### src/rtl/fastram_autoconfig.sv
// Zorro II AutoConfig controller for the on-board fast RAM: serves the config
// ROM nibbles at $E8xxxx and takes the base-address or shut-up write.
module fastram_autoconfig #(
  parameter logic [15:0] MANUFACTURER = 16'h07DB,
  parameter logic [7:0]  PRODUCT      = 8'h06,
  parameter logic [31:0] SERIAL       = 32'h00000000
) (
  input  logic         CLK,
  input  logic         RESET_n,
  input  logic [23:1]  A,
  input  logic         RW_n,
  input  logic         AS_n,
  input  logic         DS_n,
  input  logic [15:12] D_IN,
  input  logic         JP2,
  input  logic         CONFIG_IN_n,
  output logic [15:12] D_OUT,
  output logic         D_OE,
  output logic         DTACK_n,
  output logic [7:5]   BASE_RAM,
  output logic         RAM_CONFIGURED_n,
  output logic         CONFIG_OUT_n
);

  typedef enum logic [1:0] {CFG_UNCONF, CFG_CONFIGURED, CFG_SHUTUP} cfg_t;
  typedef enum logic [1:0] {CYC_IDLE, CYC_ACK, CYC_WAIT_END} cyc_t;

  cfg_t       cfg_state, cfg_next;
  cyc_t       cyc_state, cyc_next;
  logic [1:0] as_sync, ds_sync, rw_sync;
  logic       as_s, ds_s, rw_s;
  logic       hit, start, read_cyc;
  logic [6:0] offset;
  logic [7:0] er_type;
  logic [3:0] rom_data, d_out_q;
  logic [2:0] base_q;
  logic       unused_bits;

  assign as_s        = as_sync[1];
  assign ds_s        = ds_sync[1];
  assign rw_s        = rw_sync[1];
  assign offset      = {A[6:1], 1'b0};
  assign hit         = !as_s && (A[23:16] == 8'hE8) && !CONFIG_IN_n && (cfg_state == CFG_UNCONF);
  assign start       = (cyc_state == CYC_IDLE) && hit && !ds_s;
  assign unused_bits = ^{A[15:7], D_IN[12]};

  always_ff @(posedge CLK) begin
    if (!RESET_n) begin
      as_sync <= 2'b11;
      ds_sync <= 2'b11;
      rw_sync <= 2'b11;
    end else begin
      as_sync <= {as_sync[0], AS_n};
      ds_sync <= {ds_sync[0], DS_n};
      rw_sync <= {rw_sync[0], RW_n};
    end
  end

  // Nibble index is A[6:1]; only er_Type and the $40+ range are not inverted.
  always_comb begin
    er_type  = {2'b11, 1'b1, 2'b00, (JP2 ? 3'b000 : 3'b111)};
    rom_data = A[6] ? 4'h0 : 4'hF;
    case (A[6:1])
      6'd0:    rom_data = er_type[7:4];
      6'd1:    rom_data = er_type[3:0];
      6'd2:    rom_data = ~PRODUCT[7:4];
      6'd3:    rom_data = ~PRODUCT[3:0];
      6'd8:    rom_data = ~MANUFACTURER[15:12];
      6'd9:    rom_data = ~MANUFACTURER[11:8];
      6'd10:   rom_data = ~MANUFACTURER[7:4];
      6'd11:   rom_data = ~MANUFACTURER[3:0];
      6'd12:   rom_data = ~SERIAL[31:28];
      6'd13:   rom_data = ~SERIAL[27:24];
      6'd14:   rom_data = ~SERIAL[23:20];
      6'd15:   rom_data = ~SERIAL[19:16];
      6'd16:   rom_data = ~SERIAL[15:12];
      6'd17:   rom_data = ~SERIAL[11:8];
      6'd18:   rom_data = ~SERIAL[7:4];
      6'd19:   rom_data = ~SERIAL[3:0];
      default: ;
    endcase
  end

  always_ff @(posedge CLK) begin
    if (!RESET_n) begin
      cyc_state <= CYC_IDLE;
      cfg_state <= CFG_UNCONF;
    end else begin
      cyc_state <= cyc_next;
      cfg_state <= cfg_next;
    end
  end

  always_comb begin
    cyc_next = cyc_state;
    cfg_next = cfg_state;
    case (cyc_state)
      CYC_IDLE: begin
        if (start) begin
          cyc_next = CYC_ACK;
          if (!rw_s) begin
            if (offset == 7'h48)
              cfg_next = CFG_CONFIGURED;
            else if (offset == 7'h4C)
              cfg_next = CFG_SHUTUP;
          end
        end
      end
      CYC_ACK:      cyc_next = CYC_WAIT_END;
      CYC_WAIT_END: if (as_s) cyc_next = CYC_IDLE;
      default:      cyc_next = CYC_IDLE;
    endcase
  end

  always_ff @(posedge CLK) begin
    if (!RESET_n) begin
      d_out_q  <= '0;
      base_q   <= '0;
      read_cyc <= 1'b0;
    end else if (start) begin
      read_cyc <= rw_s;
      if (rw_s)
        d_out_q <= rom_data;
      else if (offset == 7'h48)
        base_q <= D_IN[15:13];
    end
  end

  always_comb begin
    D_OUT            = d_out_q;
    BASE_RAM         = base_q;
    D_OE             = read_cyc && (cyc_state != CYC_IDLE);
    DTACK_n          = (cyc_state != CYC_WAIT_END);
    CONFIG_OUT_n     = (cfg_state == CFG_UNCONF);
    RAM_CONFIGURED_n = (cfg_state != CFG_CONFIGURED);
  end

endmodule

### config.mk
export PLATFORM = ihp-sg13g2
export DESIGN_NAME = fastram_autoconfig
export DESIGN_NICKNAME = d
export VERILOG_FILES = /design/src/rtl/fastram_autoconfig.sv
export SDC_FILE = /design/constraint.sdc
export NUM_CORES = 1
export LEC_CHECK = 0
export ABC_AREA = 1
export BUFFER_PORTS_ARGS = -buffer_cell sg13g2_buf_2
export CAP_MARGIN = 20
export CORE_MARGIN = 24
export CORE_UTILIZATION = 40
export CTS_BUF_LIST = sg13g2_buf_8 sg13g2_buf_16
export CTS_CLUSTER_DIAMETER = 30
export DETAILED_ROUTE_END_ITERATION = 6
export PLACE_DENSITY = 0.77
export SKIP_LAST_GASP = 1
export SLEW_MARGIN = 20
export SYNTH_ARGS = -nofsm -noshare
export SYNTH_HDL_FRONTEND = slang
export SYNTH_SLANG_ARGS = --single-unit
### constraint.sdc
create_clock -name CLK -period 1.05 [get_ports CLK]
set_input_delay 0.105 -clock CLK [delete_from_list [all_inputs] [get_ports CLK]]
set_output_delay 0.105 -clock CLK [all_outputs]
set_load 0.05 [all_outputs]
==> impl_metrics.toml, run 1 <==
[outcome]
status = "finished, final reports clean"

[placed_design]
portBuffers = 34
globalplace.congestion = 0.538
hpwl_mm = 3.13
post_dp_cell_area_mm2 = 0.00224

[grt]
track_usage_pct = 4.01
grt-ovfl-total = 0
antenna_found_initial = 0
grt_max_degree = 9
grt_pass1_vias = 952
grt_pass1_wl_mm = 5.94

[pwr]
peakVddDrop_v = 0.00734
power_leakage_nw = 130
power_mw = 1.54
p_per_area_mw_per_mm2 = 639

[worst_setup_path]
path_cells = "nor2_2, nand2_2, nor2_2, nand2_2, nor3_2, buf_8, nand2_1, nand2_1, nor2_1"
cp_num_buf_inv = 1
critPathMaxStageDelay_ns = 0.19
cp.required_ns = 1.07
critPathLaunchType = "register"
crit_family = "simple AND/OR/NAND/NOR gates"
critPathCaptureType = "register"
worstSetupPathType = "register to register"
cp_slowest_cell = "dfrbpq_1"
cp.arrival_ns = 0.98
worstPathMaxFanout = 8

[routing]
dr_wl_metal4_um = 27
wl_metal2_mm = 2.22
dr_wl_metal3_mm = 1.46
first_pass_iters = 4
wl_per_cell_um = 19.2
drc_errors = 0
avgViaCountPerCell = 4.80
vias = 926
wl_mm = 3.71
ant_nets = 0
initialDrtViolationCount = 41

[synth]
netlist_instances = 132
yosys_warnings = 1
yosysSeqAreaShare_pct = 48.4
netlist_area_mm2 = 0.00182
synth_seq_cells = 18
avgSynthCellArea_um2 = 13.8
ys_types = 18

[layout]
finish.instance_area_mm2 = 0.00242
fillCellCount = 256
diodes = 0
drive_gt1_share_pct = 28.0
fin_nets = 227
area_growth_pct = 32.5

[die]
rows = 17
num_io_pins = 45
initial_utilization_pct = 42.2
die_w_um = 116
die_area_mm2 = 0.0133
core_mm2 = 0.00432
n_tap_cell = 0
die_height_um = 116

[clock_network]
clock_sinks = 18
clk_pin_slew_worst_paths_ns = 0.02
clock_path_buffers = 2
cts_inserted_buffers = 5
h-tree-depth = 2
cts_tree = "built"
clk_latency_ns = 0.14
ctsHoldBuffers = 0
clockRootBuffer = "buf_8"

[job]
cap_violations = 0

[sta]
drv_fanout = 0
drv_slew = 0
fin_skew_ns = 0.00153
finalCriticalPeriod_ns = 0.960
slew_headroom_pct = 91.4
max_slew.worst_pin.slew_ns = 0.217
fin_crit_sh_pct = 91.4
fmaxAchievable_mhz = 1040
setup_viol = 0
hold_viol_final = 0

[worst_hold_path]
hold_path_class = "primary input to register"
==> cells in the final DEF, fill, tap and decap left out <==
cell / Yosys / layout
buf_8: 1 / 6
nand2b_1: 11 / 11
buf_4: 0 / 1
a21oi_2: 0 / 1
nor3_1: 2 / 2
a21oi_1: 8 / 7
nor2b_1: 7 / 7
nand2_2: 4 / 4
nand3_1: 9 / 9
nor2_2: 5 / 5
buf_1: 0 / 3
nand4_1: 3 / 3
nand2_1: 21 / 21
inv_1: 14 / 16
inv_2: 2 / 2
tiehi: 1 / 18
o21ai_1: 1 / 1
buf_2: 1 / 34
dfrbpq_1: 18 / 18
nor3_2: 1 / 1
nor2_1: 23 / 23
==> synthesized netlist by cell type (all sizes together) <==
master   n  area [µm²]
nand2   25         196
tiehi    1        7.26
nand4    3        32.7
nor3     3        34.5
dfrbpq  18         882
nand2b  11        99.8
o21ai    1        9.07
a21oi    8        72.6
inv     16        90.7
nor2b    7        63.5
nand3    9        81.6
buf      2        32.7
nor2    28         221
==> area by class of cell <==
cell class | count | area, µm² | share of cell area [%]
inverters | 16 | 90.7 | 3.75
multi-input cells | 95 | 816 | 33.8
clock inverters | 2 | 10.9 | 0.450
tie cells | 18 | 131 | 5.41
flip-flops and latches | 18 | 882 | 36.5
repair buffers | 39 | 368 | 15.2
clock buffers | 5 | 118 | 4.88
==> state kept, by name, summed over array words and instances, names as in the netlist <==
name / flops
BASE_RAM: 3
D_OUT: 4
as_sync: 2
cfg_state: 2
cyc_state: 2
ds_sync: 2
read_cyc: 1
rw_sync: 2
==> power by group <==
part | internal, mW | switching, mW
Clock | 0.356 | 0.178
Sequential | 0.919 | 0.00181
Combinational | 0.0404 | 0.0499
Total | 1.31 | 0.230
==> worst paths after layout <==
path / to / start / slack (ns) / cells after the start
worst min-delay path: as_sync[0] / AS_n / 0.13 / 2
worst max-delay path: BASE_RAM[7] / cyc_state[1] / 0.09 / 9
worst max register to register: BASE_RAM[7] / cyc_state[1] / 0.09 / 9
worst min register to register: rw_sync[1] / rw_sync[0] / 0.26 / 1
==> kinds of logic (layout without fill, tap and decap cells) <==
kind of cell	count (synthesis)	count (layout)	share of synthesized area, %
and+or+nand+nor	86	86	40.0
DFF	18	18	48.4
AOI/OAI and AO/OA	9	9	4.48
other	1	18	0.398
buffers and inverters	18	62	6.77
==> routing by layer <==
metal | share of wire, % | GRT usage, % | up-vias
Metal2 | 60 | 10.9 | 391
Metal5 | 0 | 0 | -
Metal1 | - | - | 527
Metal3 | 39 | 5.77 | 8
Metal4 | 0.73 | 0 | 0
==> timing repair <==
item | 4_1_cts | 5_1_grt
gates resized for setup | 0 | 2
setup buffers | 0 | 3
setup endpoints to repair | 0 | 6
==> through the flow <==
stage	setup TNS [ns]	std cells	util, %	hold WS [ns]	setup WS (ns)
3_3_place_gp	0	183	51.8	0.256	0.0737
3_5_place_dp	0	183	51.8	0.258	0.0133
4_1_cts	0	190	54.8	0.120	0.00680
2_1_floorplan	0	149	-	0.191	0.0108
6_report	0	193	56.0	0.125	0.0905
5_1_grt	-0.00765	193	56.0	0.120	-0.00765
(Power assumes the default switching activity.)
==> run 2, diff against run 1 <==
--- a/config.mk
+++ b/config.mk
@@ -5,15 +5,14 @@
 export SDC_FILE = /design/constraint.sdc
 export NUM_CORES = 1
 export LEC_CHECK = 0
-export ABC_AREA = 1
 export BUFFER_PORTS_ARGS = -buffer_cell sg13g2_buf_2
 export CAP_MARGIN = 20
-export CORE_MARGIN = 24
+export CORE_MARGIN = 20
 export CORE_UTILIZATION = 40
-export CTS_BUF_LIST = sg13g2_buf_8 sg13g2_buf_16
+export CTS_BUF_LIST = sg13g2_buf_16
 export CTS_CLUSTER_DIAMETER = 30
 export DETAILED_ROUTE_END_ITERATION = 6
-export PLACE_DENSITY = 0.77
+export PLACE_DENSITY = 0.78
 export SKIP_LAST_GASP = 1
 export SLEW_MARGIN = 20
 export SYNTH_ARGS = -nofsm -noshare
==> impl_metrics.toml, run 2 <==
[synth]
synth_seq_cells = 18
yosysTopAreaCell = "dfrbpq_1"
yosysSeqAreaShare_pct = 54.4
ys.flop_type = "dfrbpq_1"
yosysTopAreaCellShare_pct = 54.4
synth_most_common_cell = "dfrbpq_1"
netlist_instances = 93
avgSynthCellArea_um2 = 17.4
synth_area_leaders = "dfrbpq_1 (54%), nand2b_1 (9.0%), a21oi_1 (6.2%)"
netlist_area_mm2 = 0.00162
ys_types = 23
yosys_warnings = 1
yosys-top-cells-count = "dfrbpq_1 (18), nand2b_1 (16), a21oi_1 (11), nand2_1 (6)"

[layout]
fin_nets = 203
largest_reg_flops = 4
drive_gt1_share_pct = 37.3
fillCellCount = 171
area_growth_pct = 58.5
final_common_cell = "buf_2"
diodes = 0
final_cell_mix = "buf_2 (35), tiehi (18), nand2b_1 (16)"

[clock_network]
clock_sinks = 18
cts_inserted_buffers = 5
cts_tree = "built"
clk_latency_ns = 0.13
h-tree-depth = 2
clock_path_buffers = 2
ctsHoldBuffers = 0
clockRootBuffer = "buf_16"
clk_pin_slew_worst_paths_ns = 0.02

[die]
rows = 16
core_mm2 = 0.00383
n_tap_cell = 0
die_w_um = 104
initial_utilization_pct = 42.3
die_area_mm2 = 0.0107
num_io_pins = 45
die_height_um = 104

[grt]
antenna_found_initial = 0
grt-ovfl-total = 0
track_usage_pct = 4.78
grt_pass1_wl_mm = 5.48
grt_max_degree = 9
grt_pass1_vias = 894

[routing]
vias = 873
wl_mm = 3.83
drc_errors = 0
initialDrtViolationCount = 37
first_pass_iters = 4
avgViaCountPerCell = 5.17
wl_per_cell_um = 22.7
ant_nets = 0

[sta]
rsz0062_at_grt = "true"
max_slew.worst_pin.slew_ns = 0.211
fmaxAchievable_mhz = 815
drv_slew = 0
slew_headroom_pct = 91.6
setup_slack_ns = -0.178
finalCriticalPeriod_ns = 1.23
holdWs_ns = 0.138
fin_skew_ns = 0.00135
setup_tns_ns = -1.30
setup_viol = 11
fin_crit_sh_pct = 117
drv_fanout = 0
hold_viol_final = 0

[worst_setup_path]
path_cells = "or4_1, nor4_2, buf_1, nand4_1, buf_4, nand2b_1, a21oi_2"
worstPathMaxFanout = 7
worstSetupPathType = "register to register"
cp.required_ns = 1.05
cp.arrival_ns = 1.23
critPathLaunchType = "register"
critPathMaxStageDelay_ns = 0.22
critPathCaptureType = "register"
cp_slowest_cell = "or4_1"

[pwr]
peakVddDrop_v = 0.00940
p_per_area_mw_per_mm2 = 754
power_leakage_nw = 102
power_mw = 1.94

[worst_hold_path]
hold_path_class = "primary input to register"

[outcome]
violations = "setup timing"
status = "complete, but fails checks"

[placed_design]
portBuffers = 34
globalplace.congestion = 0.520

[job]
cap_violations = 0
run 2: cell types whose count changed after synthesis, sizes merged, moves of 3 or more:
cell | previous run | this run
a21oi | 8 | 11
and2 | 0 | 5
inv | 16 | 4
mux2 | 0 | 3
nand2 | 25 | 6
nand2b | 11 | 17
nand3 | 9 | 0
nor2 | 28 | 5
nor2b | 7 | 1
nor4 | 0 | 5
run 2: worst max-delay path: cells and delay by family (launching register included):
| kind | cells | cell delay, ns |
|---|---|---|
| AND/OR/NAND/NOR | 4 | 0.59 |
| buffers and inverters | 2 | 0.25 |
| flip-flops | 1 | 0.18 |
| AO/OA/AOI/OAI | 1 | 0.08 |
run 2: layout make-up:
type                    count  area (µm²)  area share [%]
multi-input cells          68         748            29.1
clock inverters             2        10.9           0.424
repair buffers             54         543            21.1
flip-flops and latches     18         887            34.6
inverters                   4        21.8           0.848
clock buffers               5         227            8.83
tie cells                  18         131            5.09
run 2: worst paths after layout:
check | from | endpoint | slack, ns | cells past startpoint
max | cfg_state[1] | D_OUT[15] | -0.18 | 7
min | DS_n | ds_sync[0] | 0.14 | 2
max reg2reg | cfg_state[1] | D_OUT[15] | -0.18 | 7
min reg2reg | rw_sync[0] | rw_sync[1] | 0.26 | 1
run 2: cell families after synthesis:
group,count (synthesis),share of synthesized area (%)
XOR/XNOR,1,0.896
flip-flops,18,54.4
buffers and inverters,6,2.24
AND/OR/NAND/NOR,49,29.7
multiplexers,3,3.36
other,1,0.448
AO/OA/AOI/OAI,15,8.96
run 2: metrics by stage:
step	util [%]	area (µm²)	setup WS, ns	std cells
2_1_floorplan	-	1750	-0.151	110
3_3_place_gp	55.9	2140	-0.141	154
3_5_place_dp	55.9	2140	-0.160	154
4_1_cts	63.7	2440	-0.106	166
5_1_grt	67.0	2570	-0.253	169
6_report	67.0	2570	-0.178	169
run 2: metal layers:
layer | share of wire, % | global-route usage (%) | wire (µm) | vias up
Metal1 | - | - | - | 470
Metal2 | 59 | 13.4 | 2240 | 384
Metal3 | 39 | 6.45 | 1480 | 19
Metal4 | 2.7 | 0.275 | 102 | 0
Metal5 | 0 | 0 | 0 | -
run 2: timing repair:
item / 4_1_cts / 5_1_grt
setup endpoints to repair: 8 / 11
gates resized for setup: 4 / 16
setup buffers: 5 / 4
pin swaps: 6 / 7
run 2: report_power, final:
| group | internal [mW] | switching (mW) |
|---|---|---|
| combinational | 0.0407 | 0.0448 |
| sequential | 0.921 | 0.00195 |
| clock | 0.697 | 0.229 |
==> run 3, diff against run 2 <==
--- a/config.mk
+++ b/config.mk
@@ -12,6 +12,7 @@
 export CTS_BUF_LIST = sg13g2_buf_16
 export CTS_CLUSTER_DIAMETER = 30
 export DETAILED_ROUTE_END_ITERATION = 6
+export GPL_TIMING_DRIVEN = 0
 export PLACE_DENSITY = 0.78
 export SKIP_LAST_GASP = 1
 export SLEW_MARGIN = 20
==> impl_metrics.toml, run 3 (synthesis gave the netlist of run 2 again) <==
[grt]
grt-ovfl-total = 0
grt_max_degree = 9
grt_pass1_wl_mm = 5.21
track_usage_pct = 4.66
grt_pass1_vias = 843
antenna_found_initial = 0

[routing]
highest_layer = "Metal4"
avgViaCountPerCell = 5.26
wl_metal2_mm = 1.87
wl_per_cell_um = 21.4
drc_errors = 0
wl_mm = 3.51
dr_wl_metal3_mm = 1.54
first_pass_iters = 4
dr_wl_metal4_um = 102
initialDrtViolationCount = 57
vias = 863
ant_nets = 0

[sta]
drv_slew = 0
rsz0062_at_grt = "true"
setup_tns_ns = -1.67
slew_headroom_pct = 91.5
setup_viol = 10
fmaxAchievable_mhz = 788
drv_fanout = 0
hold_viol_final = 0
fin_crit_sh_pct = 121
fin_skew_ns = 0.00101
setup_slack_ns = -0.218
max_slew.worst_pin.slew_ns = 0.214
holdWs_ns = 0.130
finalCriticalPeriod_ns = 1.27

[layout]
stdcell_count = 164
diodes = 0
largest_reg_flops = 4
finish.instance_area_mm2 = 0.00249
area_growth_pct = 53.9
final_common_cell = "buf_2"
multi_input_area_um2 = 737
fillCellCount = 186
final_cell_mix = "buf_2 (36), tiehi (18), nand2b_1 (16)"
drive_gt1_share_pct = 36.6
fin_nets = 198
seq_area_um2 = 889
post-route-util_pct = 65.1

[clock_network]
clk_pin_slew_worst_paths_ns = 0.02
clock_path_buffers = 2
cts_tree = "built"
clock_sinks = 18
ctsHoldBuffers = 0
clockRootBuffer = "buf_16"
clk_latency_ns = 0.13
h-tree-depth = 2
cts_inserted_buffers = 5

[worst_setup_path]
critPathCaptureType = "register"
cp.arrival_ns = 1.28
critPathLaunchType = "register"
cp_slowest_cell = "or4_1"
worstSetupPathType = "register to register"
crit_family = "simple AND/OR/NAND/NOR gates"
r2r_setup_slack_ns = -0.22
critPathMaxStageDelay_ns = 0.23
worstPathMaxFanout = 4
cp_num_buf_inv = 2
cp.required_ns = 1.07
path_cells = "or4_1, nor4_2, buf_2, nand4_1, buf_4, mux2_1, and2_1"

[placed_design]
globalplace.congestion = 0.519
hpwl_mm = 2.57
post_dp_cell_area_mm2 = 0.00207
dp_cells = 146
pre_cts_ws_ns = -0.345
portBuffers = 34

[die]
rows = 16
die_area_mm2 = 0.0107
core_mm2 = 0.00383
num_io_pins = 45
n_tap_cell = 0
die_w_um = 104
die_height_um = 104
initial_utilization_pct = 42.3

[pwr]
power_leakage_nw = 102
intPower_mw = 1.66
p_sw_share_pct = 14.5
p_per_area_mw_per_mm2 = 778
power_frac_seq_pct = 47.5
p_sw_mw = 0.282
power_mw = 1.94
peakVddDrop_v = 0.00635
combPwrFrac_pct = 4.2
pwr-share-clk_pct = 48.3

[job]
cap_violations = 0

[worst_hold_path]
hold_path_class = "primary input to register"

[outcome]
violations = "setup timing"
status = "complete, but fails checks"
-- run 3: power by group through the flow --
stage,Sequential (mW),Combinational (mW),Clock (mW)
after global routing,0.922,0.0900,0.981
after detailed placement,0.928,0.0769,0
after global placement,0.928,0.0737,0
final,0.922,0.0815,0.936
after floorplan,0.927,0.0353,0
after CTS,0.922,0.0785,0.949
-- run 3: cell type report --
cell class	instances	area share (%)
timing repair buffer	47	18.5
inverter	4	0.873
tie	18	5.24
clock buffer	5	9.10
clock inverter	2	0.437
multi-input combinational	68	29.5
buffer	2	0.655
sequential	18	35.7
-- run 3: final timing paths --
check | to | cells after the start | start
hold reg to reg | as_sync[1] | 1 | as_sync[0]
setup reg to reg | BASE_RAM[6] | 7 | cyc_state[1]
hold / removal | as_sync[0] | 2 | AS_n
setup / recovery | BASE_RAM[6] | 7 | cyc_state[1]
-- run 3: what timing repair did --
action / in CTS / in global routing
gates resized for setup: 6 / 13
setup buffers: 10 / 3
pin swaps: 4 / 5
hold endpoints to repair: 0 / 0
setup endpoints to repair: 9 / 11
-- run 3: layer usage --
layer,vias up,track usage (%)
Metal3,16,6.62
Metal4,0,0.321
Metal1,459,-
Metal5,-,0
Metal2,388,12.6
